File: config.mk
export PLATFORM = ihp-sg13g2
export DESIGN_NAME = vote_ballot_collector_flat
export DESIGN_NICKNAME = d
export VERILOG_FILES = /design/src/rtl/vote_ballot_collector_if.sv /design/src/rtl/vote_ballot_collector.sv /design/src/flat_wrapper.sv
export SDC_FILE = /design/constraint.sdc
export NUM_CORES = 1
export LEC_CHECK = 0
export ABC_AREA = 1
export ABC_CLOCK_PERIOD_IN_PS = 1700
export BUFFER_PORTS_ARGS = -buffer_cell sg13g2_buf_2
export CAP_MARGIN = 20
export CELL_PAD_IN_SITES_DETAIL_PLACEMENT = 1
export CELL_PAD_IN_SITES_GLOBAL_PLACEMENT = 2
export CORE_AREA = 18 18 128 104
export CTS_CLUSTER_DIAMETER = 50
export DETAILED_ROUTE_END_ITERATION = 16
export DIE_AREA = 0 0 146 122
export GPL_ROUTABILITY_DRIVEN = 0
export GPL_TIMING_DRIVEN = 1
export PLACE_DENSITY_LB_ADDON = 0.15
export SLEW_MARGIN = 20
export SYNTH_ARGS = -nofsm -noshare
export SYNTH_HDL_FRONTEND = slang
export SYNTH_SLANG_ARGS = --single-unit
File: constraint.sdc
create_clock -name clk -period 1.7 [get_ports clk]
set_input_delay 0 -clock clk [delete_from_list [all_inputs] [get_ports clk]]
set_output_delay 0 -clock clk [all_outputs]
set_load 0.03 [all_outputs]
File: src/rtl/vote_ballot_collector_if.sv
// Ballot collector bus: round control and per-voter casts in; the final ballot and
// round status out.
interface vote_ballot_collector_if #(
    parameter int N_VOTERS = 4
);
    logic                start;
    logic [N_VOTERS-1:0] cast_en;
    logic [N_VOTERS-1:0] cast_val;
    logic [N_VOTERS-1:0] ballot;
    logic                ballot_valid;
    logic [N_VOTERS-1:0] voted_mask;
    logic                busy;
    logic                timed_out;
    logic                dup_err;

    modport master (
        output start, cast_en, cast_val,
        input  ballot, ballot_valid, voted_mask, busy, timed_out, dup_err
    );

    modport slave (
        input  start, cast_en, cast_val,
        output ballot, ballot_valid, voted_mask, busy, timed_out, dup_err
    );
endinterface

File: src/rtl/vote_ballot_collector.sv
// Opens a voting round, takes one ballot per voter and closes on all-voted or timeout,
// then strobes the final ballot vector to the downstream vote circuit.

// One voter's slot. The first cast of a round is final; later casts only raise dup.
module vote_ballot_slot (
    input  logic clk,
    input  logic rst,
    input  logic clr,
    input  logic collect,
    input  logic cast_en,
    input  logic cast_val,
    output logic ballot_bit,
    output logic voted,
    output logic voted_nxt,
    output logic dup
);
    logic accept;

    assign accept    = collect & cast_en & ~voted;
    assign voted_nxt = voted | accept;
    assign dup       = collect & cast_en & voted;

    always_ff @(posedge clk) begin
        if (rst || clr) begin
            ballot_bit <= 1'b0;
            voted      <= 1'b0;
        end else if (accept) begin
            ballot_bit <= cast_val;
            voted      <= 1'b1;
        end
    end
endmodule

module vote_ballot_collector #(
    parameter int N_VOTERS       = 4,
    parameter int TIMEOUT_CYCLES = 1000,
    parameter int CNT_W          = 10
) (
    input  logic                    clk,
    input  logic                    rst,
    vote_ballot_collector_if.slave  bus
);
    typedef enum logic [1:0] {IDLE, COLLECT, DONE} state_t;

    localparam logic [CNT_W-1:0] TMAX = CNT_W'(TIMEOUT_CYCLES - 1);

    state_t              state;
    logic [CNT_W-1:0]    timer;
    logic                ballot_valid, busy, timed_out, dup_err;
    logic [N_VOTERS-1:0] ballot_q, voted_q, voted_nxt, dup_hit;
    logic                clr, collect;

    assign clr     = (state == IDLE) && bus.start;
    assign collect = (state == COLLECT);

    vote_ballot_slot u_slot [N_VOTERS-1:0] (
        .clk        (clk),
        .rst        (rst),
        .clr        (clr),
        .collect    (collect),
        .cast_en    (bus.cast_en),
        .cast_val   (bus.cast_val),
        .ballot_bit (ballot_q),
        .voted      (voted_q),
        .voted_nxt  (voted_nxt),
        .dup        (dup_hit)
    );

    always_ff @(posedge clk) begin
        if (rst) begin
            state        <= IDLE;
            timer        <= '0;
            ballot_valid <= 1'b0;
            busy         <= 1'b0;
            timed_out    <= 1'b0;
            dup_err      <= 1'b0;
        end else begin
            ballot_valid <= 1'b0;
            dup_err      <= 1'b0;
            case (state)
                IDLE: begin
                    if (bus.start) begin
                        timer     <= '0;
                        timed_out <= 1'b0;
                        busy      <= 1'b1;
                        state     <= COLLECT;
                    end
                end
                COLLECT: begin
                    timer   <= timer + CNT_W'(1);
                    dup_err <= |dup_hit;
                    // Close on the mask including this cycle's casts; all-voted beats timeout.
                    if (&voted_nxt) begin
                        state        <= DONE;
                        busy         <= 1'b0;
                        ballot_valid <= 1'b1;
                        timed_out    <= 1'b0;
                    end else if (timer == TMAX) begin
                        state        <= DONE;
                        busy         <= 1'b0;
                        ballot_valid <= 1'b1;
                        timed_out    <= 1'b1;
                    end
                end
                DONE:    state <= IDLE;
                default: state <= IDLE;
            endcase
        end
    end

    assign bus.ballot       = ballot_q;
    assign bus.voted_mask   = voted_q;
    assign bus.ballot_valid = ballot_valid;
    assign bus.busy         = busy;
    assign bus.timed_out    = timed_out;
    assign bus.dup_err      = dup_err;
endmodule

File: src/flat_wrapper.sv
// flat-port wrapper written by rule: the top's interface ports become plain ports
module vote_ballot_collector_flat 
#(
    parameter int N_VOTERS       = 4,
    parameter int TIMEOUT_CYCLES = 1000,
    parameter int CNT_W          = 10
)
  (clk, rst, bus_start, bus_cast_en, bus_cast_val, bus_ballot, bus_ballot_valid, bus_voted_mask, bus_busy, bus_timed_out, bus_dup_err);
  vote_ballot_collector_if #(.N_VOTERS(N_VOTERS)) bus_i ();
  input  logic clk;
  input  logic rst;
  input wire logic [$bits(bus_i.start)-1:0] bus_start;
  input wire logic [$bits(bus_i.cast_en)-1:0] bus_cast_en;
  input wire logic [$bits(bus_i.cast_val)-1:0] bus_cast_val;
  output wire logic [$bits(bus_i.ballot)-1:0] bus_ballot;
  output wire logic [$bits(bus_i.ballot_valid)-1:0] bus_ballot_valid;
  output wire logic [$bits(bus_i.voted_mask)-1:0] bus_voted_mask;
  output wire logic [$bits(bus_i.busy)-1:0] bus_busy;
  output wire logic [$bits(bus_i.timed_out)-1:0] bus_timed_out;
  output wire logic [$bits(bus_i.dup_err)-1:0] bus_dup_err;
  assign bus_i.start = bus_start;
  assign bus_i.cast_en = bus_cast_en;
  assign bus_i.cast_val = bus_cast_val;
  assign bus_ballot = bus_i.ballot;
  assign bus_ballot_valid = bus_i.ballot_valid;
  assign bus_voted_mask = bus_i.voted_mask;
  assign bus_busy = bus_i.busy;
  assign bus_timed_out = bus_i.timed_out;
  assign bus_dup_err = bus_i.dup_err;
  vote_ballot_collector #(.N_VOTERS(N_VOTERS), .TIMEOUT_CYCLES(TIMEOUT_CYCLES), .CNT_W(CNT_W)) u_core (.clk(clk), .rst(rst), .bus(bus_i));
endmodule
* Word level (Yosys, flattened, before mapping) *
Cells that the tools add are included.
Widths: inputs -> output; s select.

cells by class
  add/subtract/negate cells = 1
  bitwise operators = 21
  multiplexer cells = 16
  reduce and logical (&&, ||, !) cells = 10
  equality and inequality tests = 4

operators with widths
  cell                   count
  $pmux 10 s2            1
  $and 1x1->1            12
  $add 10x1->10 const B  1
  $eq 10x10->1 const B   1
  $mux 10                1
  $mux 1                 8
  $mux 2                 3
  $not 1->1              5
  $or 1x1->1             4
  $pmux 1 s2             2
  $pmux 2 s2             1
  $reduce_and 2->1       2
  $reduce_and 4->1       1
  $reduce_or 4->1        1
  $ne 3x1->1 const B     1
  $reduce_and 3->1       1
  $eq 2x1->1 const B     1
  $logic_not 2->1        1
  $ne 2x2->1 const B     1
  $reduce_bool 2->1      1
  $reduce_or 2->1        1
  $logic_and 1x1->1      1
  $logic_or 1x1->1       1

storage, ports and cells
  output and inout bits = 12
  register bits after elaboration = 24
  input bits = 11

* Longest topological paths before layout *
Gate-level depths: netlist (run 1).

  word-level depth = 7
  gate-level depth with buffers = 10
  mapped depth without buffers = 10

* Hierarchy *
Synthesis (run 1) repeated with hierarchy kept, for this count alone.

second synthesis, totals
  cell total of the unflattened synthesis = 154
  area total of the unflattened synthesis = 2311.5 µm²

by module, submodules not included
  module                 area each (µm²)  seq. area each (µm²)  instances  cells an instance
  vote_ballot_collector  1397.1           783.8                 1          90
  vote_ballot_slot       228.6            98.0                  4          16

* Worst setup path before layout (run 1) *
OpenSTA, ideal clock, no wires.

  kind = reg2reg
  from = register u_core.state[0]
  to = register u_core.timed_out, in the netlist u_core.bus.timed_out
  period minus slack after synthesis = 925 ps
  setup time = 118 ps
  stages on the path, launching flop included = 11
  path buffers = 0
  arrival time = 808 ps
  path slack = 775 ps
  cell sequence = dfrbpq_1 -> inv_4 -> nor2_2 -> nand2_2 -> nand2_2 -> nand2_2 -> nor2_2 -> nor2b_2 -> nor2b_2 -> nor2b_1 -> nor2b_2

between the ends
  longest elaborated chain between the ends = 7

ends and longest elaborated chain
  item                                                             line                                                      RTL
  start, declared                                                  vote_ballot_collector.sv:47                               state_t state;
  start signal, assigned                                           vote_ballot_collector.sv:71                               state <= IDLE;
  start signal, assigned                                           vote_ballot_collector.sv:86                               state <= COLLECT;
  start signal, assigned                                           vote_ballot_collector.sv:94                               state <= DONE;
  $eq 2x1->1                                                       vote_ballot_collector.sv:54, vote_ballot_collector.sv:80
  $and 1x1->1 (2 in series)                                        vote_ballot_collector.sv:19                               assign accept = collect & cast_en & ~voted;
  $or 1x1->1                                                       vote_ballot_collector.sv:20                               assign voted_nxt = voted | accept;
  $reduce_and 4->1                                                 vote_ballot_collector.sv:93                               if (&voted_nxt) begin
  $ne 3x1->1 (no source line) or $mux 1 (tied branches)            n/a
  $reduce_and 3->1 (no source line) or $pmux 1 s2 (tied branches)  n/a
  end signal, assigned                                             vote_ballot_collector.sv:84                               timed_out <= 1'b0;
  end signal, assigned                                             vote_ballot_collector.sv:97                               timed_out <= 1'b0;
  end signal, assigned                                             vote_ballot_collector.sv:102                              timed_out <= 1'b1;
  end, declared                                                    vote_ballot_collector.sv:49                               logic ballot_valid, busy, timed_out, dup_err;

Several ways; a longest one is shown, not always the timed one.
A chain may end at the register's enable or synchronous reset.

* Final worst setup path (run 1) *
  from = register u_core.state[0]
  to = register u_core.u_slot[2].ballot_bit

between the ends
  longest elaborated chain between the ends = 3

ends and longest elaborated chain
  item                                              line                                                      RTL
  $eq 2x1->1 or $logic_not 2->1 (tied branches)     vote_ballot_collector.sv:54, vote_ballot_collector.sv:53
  $and 1x1->1 or $logic_and 1x1->1 (tied branches)  vote_ballot_collector.sv:19, vote_ballot_collector.sv:53
  $and 1x1->1 or $logic_or 1x1->1 (tied branches)   vote_ballot_collector.sv:19, vote_ballot_collector.sv:24
  end signal, assigned                              vote_ballot_collector.sv:28                               ballot_bit <= cast_val;
  end, declared                                     vote_ballot_collector.sv:12                               output logic ballot_bit,

Several ways; a longest one is shown, not always the timed one.

==> metrics.yaml, run 1 <==
run_status:
  run_status: "finished, final reports clean"
cts:
  cts_sinks: 24
  cts_resized: 0
  cts.repair_timing.setup_buffer_count: 0
  clock-root-buffer: "sg13g2_buf_4"
  clk_latency_ns: 0.19
  cts.reportedPaths.clkPinSlew_ns: 0.05
  cts_buffer_depth: 2
  htree_num_levels: 2
  cts_inserted_buffers: 5
  cts_tree: "built"
  cts.hold.buffers_added: 6
pwr:
  power.combinational.fraction_pct: 7.7
  pwr-share-seq_pct: 70.7
  clock_power_share_pct: 21.6
  power.internal_w: 0.000919
  static-leakage-power_nw: 390
  power_switching_w: 0.000186
  irDropWorstVdd_uv: 1540
  power_density_nw_per_um2: 413
  switching_share_pct: 16.9
layout:
  final_instance_area_um2: 2680
  antenna-diode-count: 0
  nets: 207
  final_util_pct: 29.4
  area_growth_pct: 21.8
  post_route_cells_drive_above_1_share_pct: 21.6
timing:
  timing_worst_slew_pin_value_ns: 0.221
  maxSlewHeadroom_pct: 91.2
  max_freq_mhz: 765
  fin_tns_setup_ns: 0
  total_of_endpoints_with_negative_setup_slack_in_the_final_report: 0
  period_share_pct: 76.9
  timing.final.hold_violations: 0
  grt_setup_unrepaired: "false"
  timing.final.crit_period_ns: 1.31
  pins_over_their_fanout_limit: 0
  final.setup.worst_slack_ns: 0.393
  worst_clock_skew_ns: 0.00410
  finalMaxSlewViolations: 0
placed_design:
  placement.io_buffers: 22
  placement.setup.worst_slack_ns: 0.511
  dp.final_hpwl_mm: 3.47
  post_dp_cell_area_um2: 2490
logic_synthesis:
  post_synth_num_cell_types: 20
  mean_instance_size_in_the_synthesized_netlist_um2: 15.3
  synth_top_area_share_pct: 53.5
  postSynthCellCount: 144
  library_cell_occupying_the_most_area_in_the_post_synthesis_netlist: "sg13g2_dfrbpq_1"
  synth_seq_cells: 24
  yosys_warnings: 1
  synthTopCellsByArea: "sg13g2_dfrbpq_1 54%, sg13g2_nor2_1 6.3%, sg13g2_nor3_1 6.2%"
  synth.cell_area_um2: 2200
  yosysSeqAreaShare_pct: 53.5
flow_run:
  cap_violations: 0
critical_path:
  worst-endpoint-required_ns: 1.77
  critical_path.slowest_cell: "sg13g2_dlygate4sd3_1"
  r2r_cells: 6
  end_kind: "flop"
  setup_slack_of_the_worst_register_to_register_path_ns: 0.39
  cp.arrival_ns: 1.38
  path_max_fanout: 6
  reg2reg_to: "u_core.u_slot[2].ballot_bit$_SDFFE_PP0P_"
  worst_r2r_start: "u_core.state[0]$_SDFFE_PP0P_"
  slowest_stage_delay_on_critical_path_ns: 0.41
  chain_of_cells_forming_the_critical_path: "inv_4, nor2_2, buf_1, nand4_1, dlygate4sd3_1, a21oi_1"
  timing.critical_path.from_type: "flop"
  critPathKind: "reg2reg"
min_path:
  min_path_type: "in2reg"
  instance_count_along_the_most_critical_hold_path: 3
  worst_hold_startpoint: "bus_cast_en[1]"
  hold_path_end: "u_core.u_slot[1].ballot_bit$_SDFFE_PP0P_"
routing:
  drt-metal2-wl_mm: 2.26
  wl_metal4_um: 0
  detail_route.drc_violations: 0
  metal3_length_mm: 2.11
  vias_per_cell: 5.07
  dr.max_layer_used: "Metal3"
  route.detailed.wl_per_inst_um: 22.5
  dr.first_iter.drc_count: 40
  drt-total-wl_mm: 4.37
  num_vias: 983
  drt_pass1_iterations: 4
  drtAntennaViolNets: 0
floorplan:
  placementRows: 22
  initial_core_util_pct: 24.1
  die_area_um2: 17800
  tap_cells: 0
  core_area_um2: 9100
  ioPinCount: 23
  die_height_um: 122
  die_w_um: 146
global_route:
  grt_start_max_net_pins: 9
  antenna_found_initial: 0
  grt_usage_pct: 3.60
  grt_remaining_overflow: 0
  grt_first_pass_wirelength_mm: 6.88
  first_global_vias: 1141
-- state kept, by name, summed over array words and instances, names as in the netlist --
name and cells:
u_core.timer 10, u_core.u_slot.voted 4, u_core.bus.timed_out 1, u_core.u_slot.ballot_bit 4, u_core.bus.ballot_valid 1, u_core.bus.busy 1, u_core.bus.dup_err 1, u_core.state 2
-- layer usage --
layer | GRT usage, % | up-vias
Metal1 | - | 556
Metal2 | 8.48 | 427
Metal3 | 6.25 | 0
Metal4 | 0 | 0
Metal5 | 0 | -
-- logic make-up after synthesis --
kind of cell | Yosys count | synth area share [%]
and+or+nand+nor | 74 | 29.7
buffers and inverters | 28 | 9.41
other | 1 | 0.330
DFF | 24 | 53.5
AOI/OAI and AO/OA | 17 | 7.02
-- synth_stat cells --
cell type	count
sg13g2_inv_2	1
sg13g2_dfrbpq_1	24
sg13g2_nor2_1	19
sg13g2_buf_8	1
sg13g2_nand2_1	12
sg13g2_nor3_1	15
sg13g2_nand4_1	3
sg13g2_inv_4	2
sg13g2_nand3_1	6
sg13g2_nor4_1	2
sg13g2_nand2_2	4
sg13g2_tiehi	1
sg13g2_buf_1	8
sg13g2_a21oi_1	9
sg13g2_inv_1	15
sg13g2_nor2b_1	5
sg13g2_nor2b_2	4
sg13g2_o21ai_1	8
sg13g2_buf_4	1
sg13g2_nor2_2	4
-- how the worst max path moves through the flow --
stage | start | to | cells after the start
6_report | u_core.state[0]$_SDFFE_PP0P_ | u_core.u_slot[2].ballot_bit$_SDFFE_PP0P_ | 6
5_1_grt | u_core.state[0]$_SDFFE_PP0P_ | u_core.u_slot[2].ballot_bit$_SDFFE_PP0P_ | 6
4_1_cts | u_core.state[0]$_SDFFE_PP0P_ | u_core.u_slot[2].ballot_bit$_SDFFE_PP0P_ | 6
3_5_place_dp | u_core.state[0]$_SDFFE_PP0P_ | u_core.timer[5]$_SDFFE_PP0P_ | 7
3_3_place_gp | u_core.state[0]$_SDFFE_PP0P_ | u_core.timer[2]$_SDFFE_PP0P_ | 7
2_1_floorplan | u_core.state[0]$_SDFFE_PP0P_ | u_core.bus.timed_out$_SDFFE_PP0P_ | 10
-- cell usage in the layout (no fill, tap or decap) --
master and instances:
sg13g2_tiehi 24, sg13g2_nor3_1 15, sg13g2_nor2_1 19, sg13g2_nand4_1 3, sg13g2_nor2_2 4, sg13g2_dlygate4sd3_1 7, sg13g2_nor2b_2 4, sg13g2_nand3_1 6
sg13g2_inv_1 15, sg13g2_o21ai_1 8, sg13g2_buf_2 22, sg13g2_inv_2 1, sg13g2_nand2_2 4, sg13g2_buf_1 3, sg13g2_nand2_1 12, sg13g2_dfrbpq_1 24
sg13g2_nor2b_1 5, sg13g2_buf_4 5, sg13g2_a21oi_1 9, sg13g2_inv_4 2, sg13g2_nor4_1 2
-- per-stage QoR --
step / power, W / instances / hold WS, ns
floorplan: 0.000846 / 167 / 0.0587
global placement: 0.000870 / 182 / 0.170
detailed placement: 0.000870 / 182 / 0.185
CTS: 0.00112 / 193 / 0.000889
global route: 0.00115 / 194 / 0.00279
finish: 0.00111 / 194 / 0.00646
-- critical path: cells and delay by family, from the launching register on --
kind | cells | cell delay (ns)
DFF | 1 | 0.26
and+or+nand+nor | 2 | 0.23
buffers and inverters | 3 | 0.62
AOI/OAI and AO/OA | 1 | 0.08
-- power by group through the flow --
stage | logic (W) | clock network (W) | registers [W]
after floorplan | 0.0000525 | 0 | 0.000794
after global placement | 0.0000773 | 0 | 0.000793
after detailed placement | 0.0000766 | 0 | 0.000793
after CTS | 0.0000849 | 0.000252 | 0.000782
after global routing | 0.0000958 | 0.000275 | 0.000782
final | 0.0000848 | 0.000239 | 0.000783
-- cell type report --
type	count	area, µm²
Clock buffer	5	72.6
Fill cell	697	6420
Inverter	18	111
Multi-Input combinational cell	91	807
Sequential cell	24	1180
Tie cell	24	174
Timing Repair Buffer	32	336
Power figures use the tool's default switching activity.
==> run 2: changes to the inputs <==
ABC_AREA = 0   (was 1)
ABC_CLOCK_PERIOD_IN_PS = 1300   (was 1700)
clock period = 1.3 ns   (was 1.7 ns; I/O delays follow)
==> run 2 against run 1 <==
Synthesized cell count decreased by 9.0%. Area after synthesis is 0.25% higher. Via count down 3.5%. Critical path type unchanged. Highest routed layer is now Metal4. First-iteration DRC count grew 10%. Sequential power grew 33%. Non-clock buffer count decreased by 3. Total power is 34% higher.
==> metrics.yaml, run 2 <==
critical_path:
  slowest_stage_delay_on_critical_path_ns: 0.37  # -0.04 ns
  path_max_fanout: 6  # unchanged
  setup_slack_of_the_worst_register_to_register_path_ns: 0.17  # -0.23 ns
  worst-endpoint-required_ns: 1.37  # -0.40 ns
  crit_family: "compound AO/OA/AOI/OAI gates"
  reg2reg_to: "u_core.timer[8]$_SDFFE_PP0P_"
  worstSetupStartpoint: "u_core.state[1]$_SDFFE_PP0P_"
  cp.arrival_ns: 1.21  # -0.17 ns
  critical_path.slowest_cell: "sg13g2_o21ai_1"
  r2r_cells: 4  # -2
  worst_r2r_start: "u_core.state[1]$_SDFFE_PP0P_"
  timing.critical_path.from_type: "flop"
  path_buf_inv: 1  # -2
  critPathKind: "reg2reg"
  end_kind: "flop"
  chain_of_cells_forming_the_critical_path: "nand2b_1, o21ai_1, buf_1, nor3_1"
pwr:
  power_density_nw_per_um2: 564  # +36%
  design_power_total_w: 0.00148  # +34%
  irDropWorstVdd_uv: 6430  # +320%
  static-leakage-power_nw: 397  # +1.7%
logic_synthesis:
  synth_top_area_share_pct: 53.4  # -0.13 points
  ys_top_cells_by_count: "24 x sg13g2_dfrbpq_1, 20 x sg13g2_nor2_1, 9 x sg13g2_buf_1"
  synth.cell_area_um2: 2200  # +0.25%
  post_synth_num_cell_types: 25  # +25%
  mean_instance_size_in_the_synthesized_netlist_um2: 16.8  # +10%
  synthTopCellsByArea: "sg13g2_dfrbpq_1 53%, sg13g2_nor2_1 6.6%, sg13g2_mux2_1 4.9%"
  library_cell_occupying_the_most_area_in_the_post_synthesis_netlist: "sg13g2_dfrbpq_1"
  postSynthCellCount: 131  # -9.0%
  synth_most_common_cell: "sg13g2_dfrbpq_1"
  ys.flop_type: "sg13g2_dfrbpq_1"
  yosys_warnings: 1  # unchanged
  yosysSeqAreaShare_pct: 53.4  # -0.13 points
  synth_seq_cells: 24  # unchanged
timing:
  finalMaxSlewViolations: 0  # unchanged
  grt_setup_unrepaired: "false"
  fin_tns_setup_ns: 0  # unchanged
  final.setup.worst_slack_ns: 0.166  # -0.227 ns
  maxSlewHeadroom_pct: 83.6  # -7.5 points
  total_of_endpoints_with_negative_setup_slack_in_the_final_report: 0  # unchanged
  pins_over_their_fanout_limit: 0  # unchanged
  timing_worst_slew_pin_value_ns: 0.410  # +0.189 ns
  timing.final.crit_period_ns: 1.13  # -0.173 ns
  timing.final.hold_violations: 0  # unchanged
  max_freq_mhz: 882  # +15%
  period_share_pct: 87.2  # +10 points
  worst_clock_skew_ns: 0.00414  # +0.0000441 ns
  finalHoldWorstSlack_ns: 0.0103  # +0.00385 ns
cts:
  cts_sinks: 24  # unchanged
  cts_tree: "built"
  cts_buffer_depth: 2  # unchanged
  cts.reportedPaths.clkPinSlew_ns: 0.05  # about the same
  cts_inserted_buffers: 5  # unchanged
  clock-root-buffer: "sg13g2_buf_4"
  htree_num_levels: 2  # unchanged
  cts.repair_timing.setup_buffer_count: 0  # unchanged
  clk_latency_ns: 0.19  # about the same
min_path:
  hold_path_end: "u_core.state[0]$_SDFFE_PP0P_"
  instance_count_along_the_most_critical_hold_path: 3  # unchanged
  worst_hold_startpoint: "bus_start"
  min_path_type: "in2reg"
routing:
  vias_per_cell: 5.33  # +5.2%
  drt_pass1_iterations: 4  # unchanged
  num_vias: 949  # -3.5%
  route.detailed.wl_per_inst_um: 24.4  # +8.5%
  dr.first_iter.drc_count: 44  # +10%
  drt-total-wl_mm: 4.35  # -0.46%
  drtAntennaViolNets: 0  # unchanged
  detail_route.drc_violations: 0  # unchanged
floorplan:
  die_area_um2: 17800  # unchanged
  initial_core_util_pct: 24.2  # +0.060 points
  placementRows: 22  # unchanged
  ioPinCount: 23  # unchanged
  die_w_um: 146  # unchanged
  core_area_um2: 9100  # unchanged
  tap_cells: 0  # unchanged
  die_height_um: 122  # unchanged
placed_design:
  placement.setup.worst_slack_ns: 0.149  # -0.362 ns
  dp.final_hpwl_mm: 3.46  # -0.14%
  placement.io_buffers: 22  # unchanged
layout:
  antenna-diode-count: 0  # unchanged
  seq_area_um2: 1180  # unchanged
  top_register: "u_core.timer"
  registers_with_the_most_flip_flops: "u_core.timer (10), u_core.u_slot.ballot_bit (4), u_core.u_slot.voted (4)"
  nets: 191  # -7.7%
  final_util_pct: 28.9  # -0.54 points
  flip_flop_count_of_the_largest_register_after_layout: 10  # unchanged
  final_cell_mix: "24 x sg13g2_dfrbpq_1, 24 x sg13g2_tiehi, 22 x sg13g2_buf_2, 20 x sg13g2_nor2_1"
  fill_cells: 676  # -3.0%
  area_growth_pct: 19.3
  post_route_cells_drive_above_1_share_pct: 16.3  # -5.4 points
  multi_input_area_um2: 907  # +12%
flow_run:
  cap_violations: 0  # unchanged
global_route:
  first_global_vias: 1053  # -7.7%
  grt_start_max_net_pins: 9  # unchanged
  grt_usage_pct: 3.64  # +0.034 points
  antenna_found_initial: 0  # unchanged
  grt_first_pass_wirelength_mm: 6.87  # -0.22%
  grt_remaining_overflow: 0  # unchanged
run_status:
  run_status: "finished, final reports clean"
## run 2: cell count changes after synthesis, moves of 4 or more
cell,delta
sg13g2_and2_1,+6
sg13g2_nand2_2,-4
sg13g2_inv_1,-8
sg13g2_nor2b_2,-4
sg13g2_xnor2_1,+5
sg13g2_nand2_1,-6
sg13g2_mux2_1,+6
sg13g2_nor2_2,-4
sg13g2_nor3_1,-12
sg13g2_nand3b_1,+4
## run 2: cell families (layout without fill, tap and decap cells)
kind of cell | count (synthesis) | after routing | share of synthesized area [%]
buffers and inverters | 17 | 41 | 5.11
and+or+nand+nor | 60 | 60 | 25.0
AOI/OAI and AO/OA | 18 | 18 | 7.99
xor gates and xnor gates | 5 | 5 | 3.30
muxes | 6 | 6 | 4.94
other | 1 | 24 | 0.330
DFF | 24 | 24 | 53.4
## run 2: where the power goes
group | switching [W] | internal (W)
Clock | 0.000164 | 0.000142
Combinational | 0.0000818 | 0.0000510
Sequential | 0.0000157 | 0.00103
## run 2: repair_timing
| action | in CTS | in global routing |
|---|---|---|
| endpoints found under the hold margin | 1 | 0 |
| hold buffers | 1 | 0 |
| gates resized for setup | 0 | 0 |
## run 2: worst max path at each step
stage / end / slack [ns] / depth (start not counted)
floorplan: u_core.u_slot[0].ballot_bit$_SDFFE_PP0P_ / 0.37 / 5
global placement: u_core.timer[8]$_SDFFE_PP0P_ / 0.09 / 4
detailed placement: u_core.timer[8]$_SDFFE_PP0P_ / 0.15 / 4
CTS: u_core.timer[8]$_SDFFE_PP0P_ / 0.14 / 4
global route: u_core.timer[8]$_SDFFE_PP0P_ / 0.04 / 4
finish: u_core.timer[8]$_SDFFE_PP0P_ / 0.17 / 4
## run 2: per-stage QoR
step | instances | area (µm²)
floorplan | 154 | 2370
global placement | 172 | 2540
detailed placement | 172 | 2540
CTS | 178 | 2630
global route | 178 | 2630
finish | 178 | 2630
## run 2: area by class of cell
cell class / instances / area share (%)
flip-flops and latches: 24 / 44.8
repair buffers: 29 / 9.88
clock buffers: 5 / 2.76
inverters: 7 / 1.45
tie cells: 24 / 6.63
multi-input cells: 89 / 34.5
## run 2: layer usage
layer | wire, µm | up-vias | GRT usage (%)
Metal5 | 0 | - | 0
Metal4 | 35 | 0 | 0
Metal3 | 1990 | 14 | 5.77
Metal2 | 2330 | 405 | 9.33
Metal1 | - | 530 | -
## run 2: worst min-delay path: stages
cell	delay, ns
sg13g2_buf_2	0.07
sg13g2_nand3_1	0.05
sg13g2_o21ai_1	0.05
==> run 3: changes to the inputs <==
ABC_CLOCK_PERIOD_IN_PS = 1400   (was 1300)
clock period = 1.4 ns   (was 1.3 ns; I/O delays follow)
==> run 3 against run 2 <==
Die area unchanged. Sequential share of layout area fell by 0.15 points. Combinational power decreased by 7%. First-iteration DRC count increased by 6.8%. Flip-flop and latch count stayed put. Design area rose by 0.35%. Clock skew shrank 0.0014 ns. Final cell count did not move. Clock-buffer cell count unchanged. Critical endpoint unchanged. Largest cell class unchanged. Highest routed layer unchanged.
==> metrics.yaml, run 3 (synthesis gave the netlist of run 2 again) <==
cts:
  clk_latency_ns: 0.20  # about the same
  cts.repair_timing.setup_buffer_count: 0  # unchanged
  clock-root-buffer: "sg13g2_buf_4"
  htree_num_levels: 2  # unchanged
  cts.hold.buffers_added: 2  # +1
  cts.reportedPaths.clkPinSlew_ns: 0.05  # about the same
  cts_tree: "built"
  cts_sinks: 24  # unchanged
  cts_resized: 0  # unchanged
  cts_inserted_buffers: 5  # unchanged
  cts_buffer_depth: 2  # unchanged
run_status:
  run_status: "finished, final reports clean"
layout:
  final_cell_mix: "24 x sg13g2_dfrbpq_1, 24 x sg13g2_tiehi, 22 x sg13g2_buf_2, 20 x sg13g2_nor2_1"
  nets: 191  # unchanged
  registers_with_the_most_flip_flops: "u_core.timer (10), u_core.u_slot.ballot_bit (4), u_core.u_slot.voted (4)"
  top_register: "u_core.timer"
  flip_flop_count_of_the_largest_register_after_layout: 10  # unchanged
  post_route_cells_drive_above_1_share_pct: 16.3  # unchanged
  fill_cells: 675  # -0.15%
  area_growth_pct: 19.7
  antenna-diode-count: 0  # unchanged
critical_path:
  crit_family: "compound AO/OA/AOI/OAI gates"
  chain_of_cells_forming_the_critical_path: "nand2b_1, o21ai_1, buf_1, nor3_1"
  end_kind: "flop"
  path_buf_inv: 1  # unchanged
  critPathKind: "reg2reg"
  slowest_stage_delay_on_critical_path_ns: 0.36  # about the same
  path_max_fanout: 6  # unchanged
  critical_path.slowest_cell: "sg13g2_o21ai_1"
  timing.critical_path.from_type: "flop"
  worst-endpoint-required_ns: 1.48  # +0.11 ns
  cp.arrival_ns: 1.21  # about the same
timing:
  total_of_endpoints_with_negative_setup_slack_in_the_final_report: 0  # unchanged
  max_freq_mhz: 884  # +0.18%
  finalMaxSlewViolations: 0  # unchanged
  fin_tns_setup_ns: 0  # unchanged
  timing.final.hold_violations: 0  # unchanged
  timing.final.crit_period_ns: 1.13  # -0.00202 ns
  timing_worst_slew_pin_value_ns: 0.463  # +0.0528 ns
  pins_over_their_fanout_limit: 0  # unchanged
  grt_setup_unrepaired: "false"
  worst_clock_skew_ns: 0.00275  # -0.00139 ns
  maxSlewHeadroom_pct: 81.5  # -2.1 points
  period_share_pct: 80.8  # -6.4 points
routing:
  detail_route.drc_violations: 0  # unchanged
  route.detailed.wl_per_inst_um: 24.9  # +2.0%
  num_vias: 983  # +3.6%
  drt_pass1_iterations: 4  # unchanged
  drt-total-wl_mm: 4.44  # +2.0%
  drtAntennaViolNets: 0  # unchanged
  dr.first_iter.drc_count: 47  # +6.8%
  vias_per_cell: 5.52  # +3.6%
floorplan:
  die_area_um2: 17800  # unchanged
  ioPinCount: 23  # unchanged
  placementRows: 22  # unchanged
  die_height_um: 122  # unchanged
  initial_core_util_pct: 24.2  # unchanged
  tap_cells: 0  # unchanged
  die_w_um: 146  # unchanged
  core_area_um2: 9100  # unchanged
global_route:
  grt_first_pass_wirelength_mm: 6.86  # -0.10%
  grt_usage_pct: 3.65  # +0.011 points
  first_global_vias: 1107  # +5.1%
  grt_start_max_net_pins: 9  # unchanged
  grt_remaining_overflow: 0  # unchanged
  antenna_found_initial: 0  # unchanged
placed_design:
  placement.io_buffers: 22  # unchanged
  dp.final_hpwl_mm: 3.47  # +0.12%
pwr:
  irDropWorstVdd_uv: 4150  # -36%
  static-leakage-power_nw: 395  # -0.33%
  power_density_nw_per_um2: 523  # -7.1%
  design_power_total_w: 0.00138  # -6.8%
flow_run:
  cap_violations: 0  # unchanged
min_path:
  min_path_type: "in2reg"
## run 3: cell types whose count changed in the layout (fill, tap and decap cells not counted), sizes merged
cell / delta
buf: -1
dlygate4sd3: +1
## run 3: tightest hold or removal path: cells and delay by family
kind                   cells  cell delay (ns)
AOI/OAI and AO/OA          1             0.05
buffers and inverters      1             0.08
and+or+nand+nor            1             0.05
## run 3: final cells by class
type | instances | area (µm²) | area share [%]
clock buffers | 5 | 72.6 | 2.75
inverters | 7 | 38.1 | 1.45
multi-input cells | 89 | 907 | 34.4
flip-flops and latches | 24 | 1180 | 44.6
tie cells | 24 | 174 | 6.61
repair buffers | 29 | 269 | 10.2
## run 3: stage by stage
stage	worst slack (ns)	instance area, µm²	std cells	utilization (%)	hold WS [ns]
floorplan	0.474	2370	154	-	0.0559
global placement	0.185	2530	171	27.8	0.149
detailed placement	0.220	2530	171	27.8	0.151
CTS	0.208	2640	178	29.0	0.000676
global route	0.102	2640	178	29.0	0.00252
finish	0.268	2640	178	29.0	0.0147
## run 3: final timing paths
path	from	endpoint	slack (ns)	cells after the start
setup reg to reg	u_core.state[1]$_SDFFE_PP0P_	u_core.timer[8]$_SDFFE_PP0P_	0.27	4
setup / recovery	u_core.state[1]$_SDFFE_PP0P_	u_core.timer[8]$_SDFFE_PP0P_	0.27	4
hold / removal	bus_start	u_core.state[0]$_SDFFE_PP0P_	0.01	3
hold reg to reg	u_core.bus.timed_out$_SDFFE_PP0P_	u_core.bus.timed_out$_SDFFE_PP0P_	0.31	2
## run 3: power breakdown
| part | switching, W | total (W) | internal (W) |
|---|---|---|---|
| combinational | 0.0000762 | 0.000124 | 0.0000482 |
| clock | 0.000157 | 0.000289 | 0.000132 |
| sequential | 0.0000144 | 0.000967 | 0.000952 |
## run 3: per-layer routing
layer / global-route usage (%) / vias up / routed length, µm
Metal5: 0 / - / 0
Metal4: 0 / 0 / 15
Metal3: 6.39 / 4 / 2220
Metal2: 8.51 / 447 / 2200
Metal1: - / 532 / -
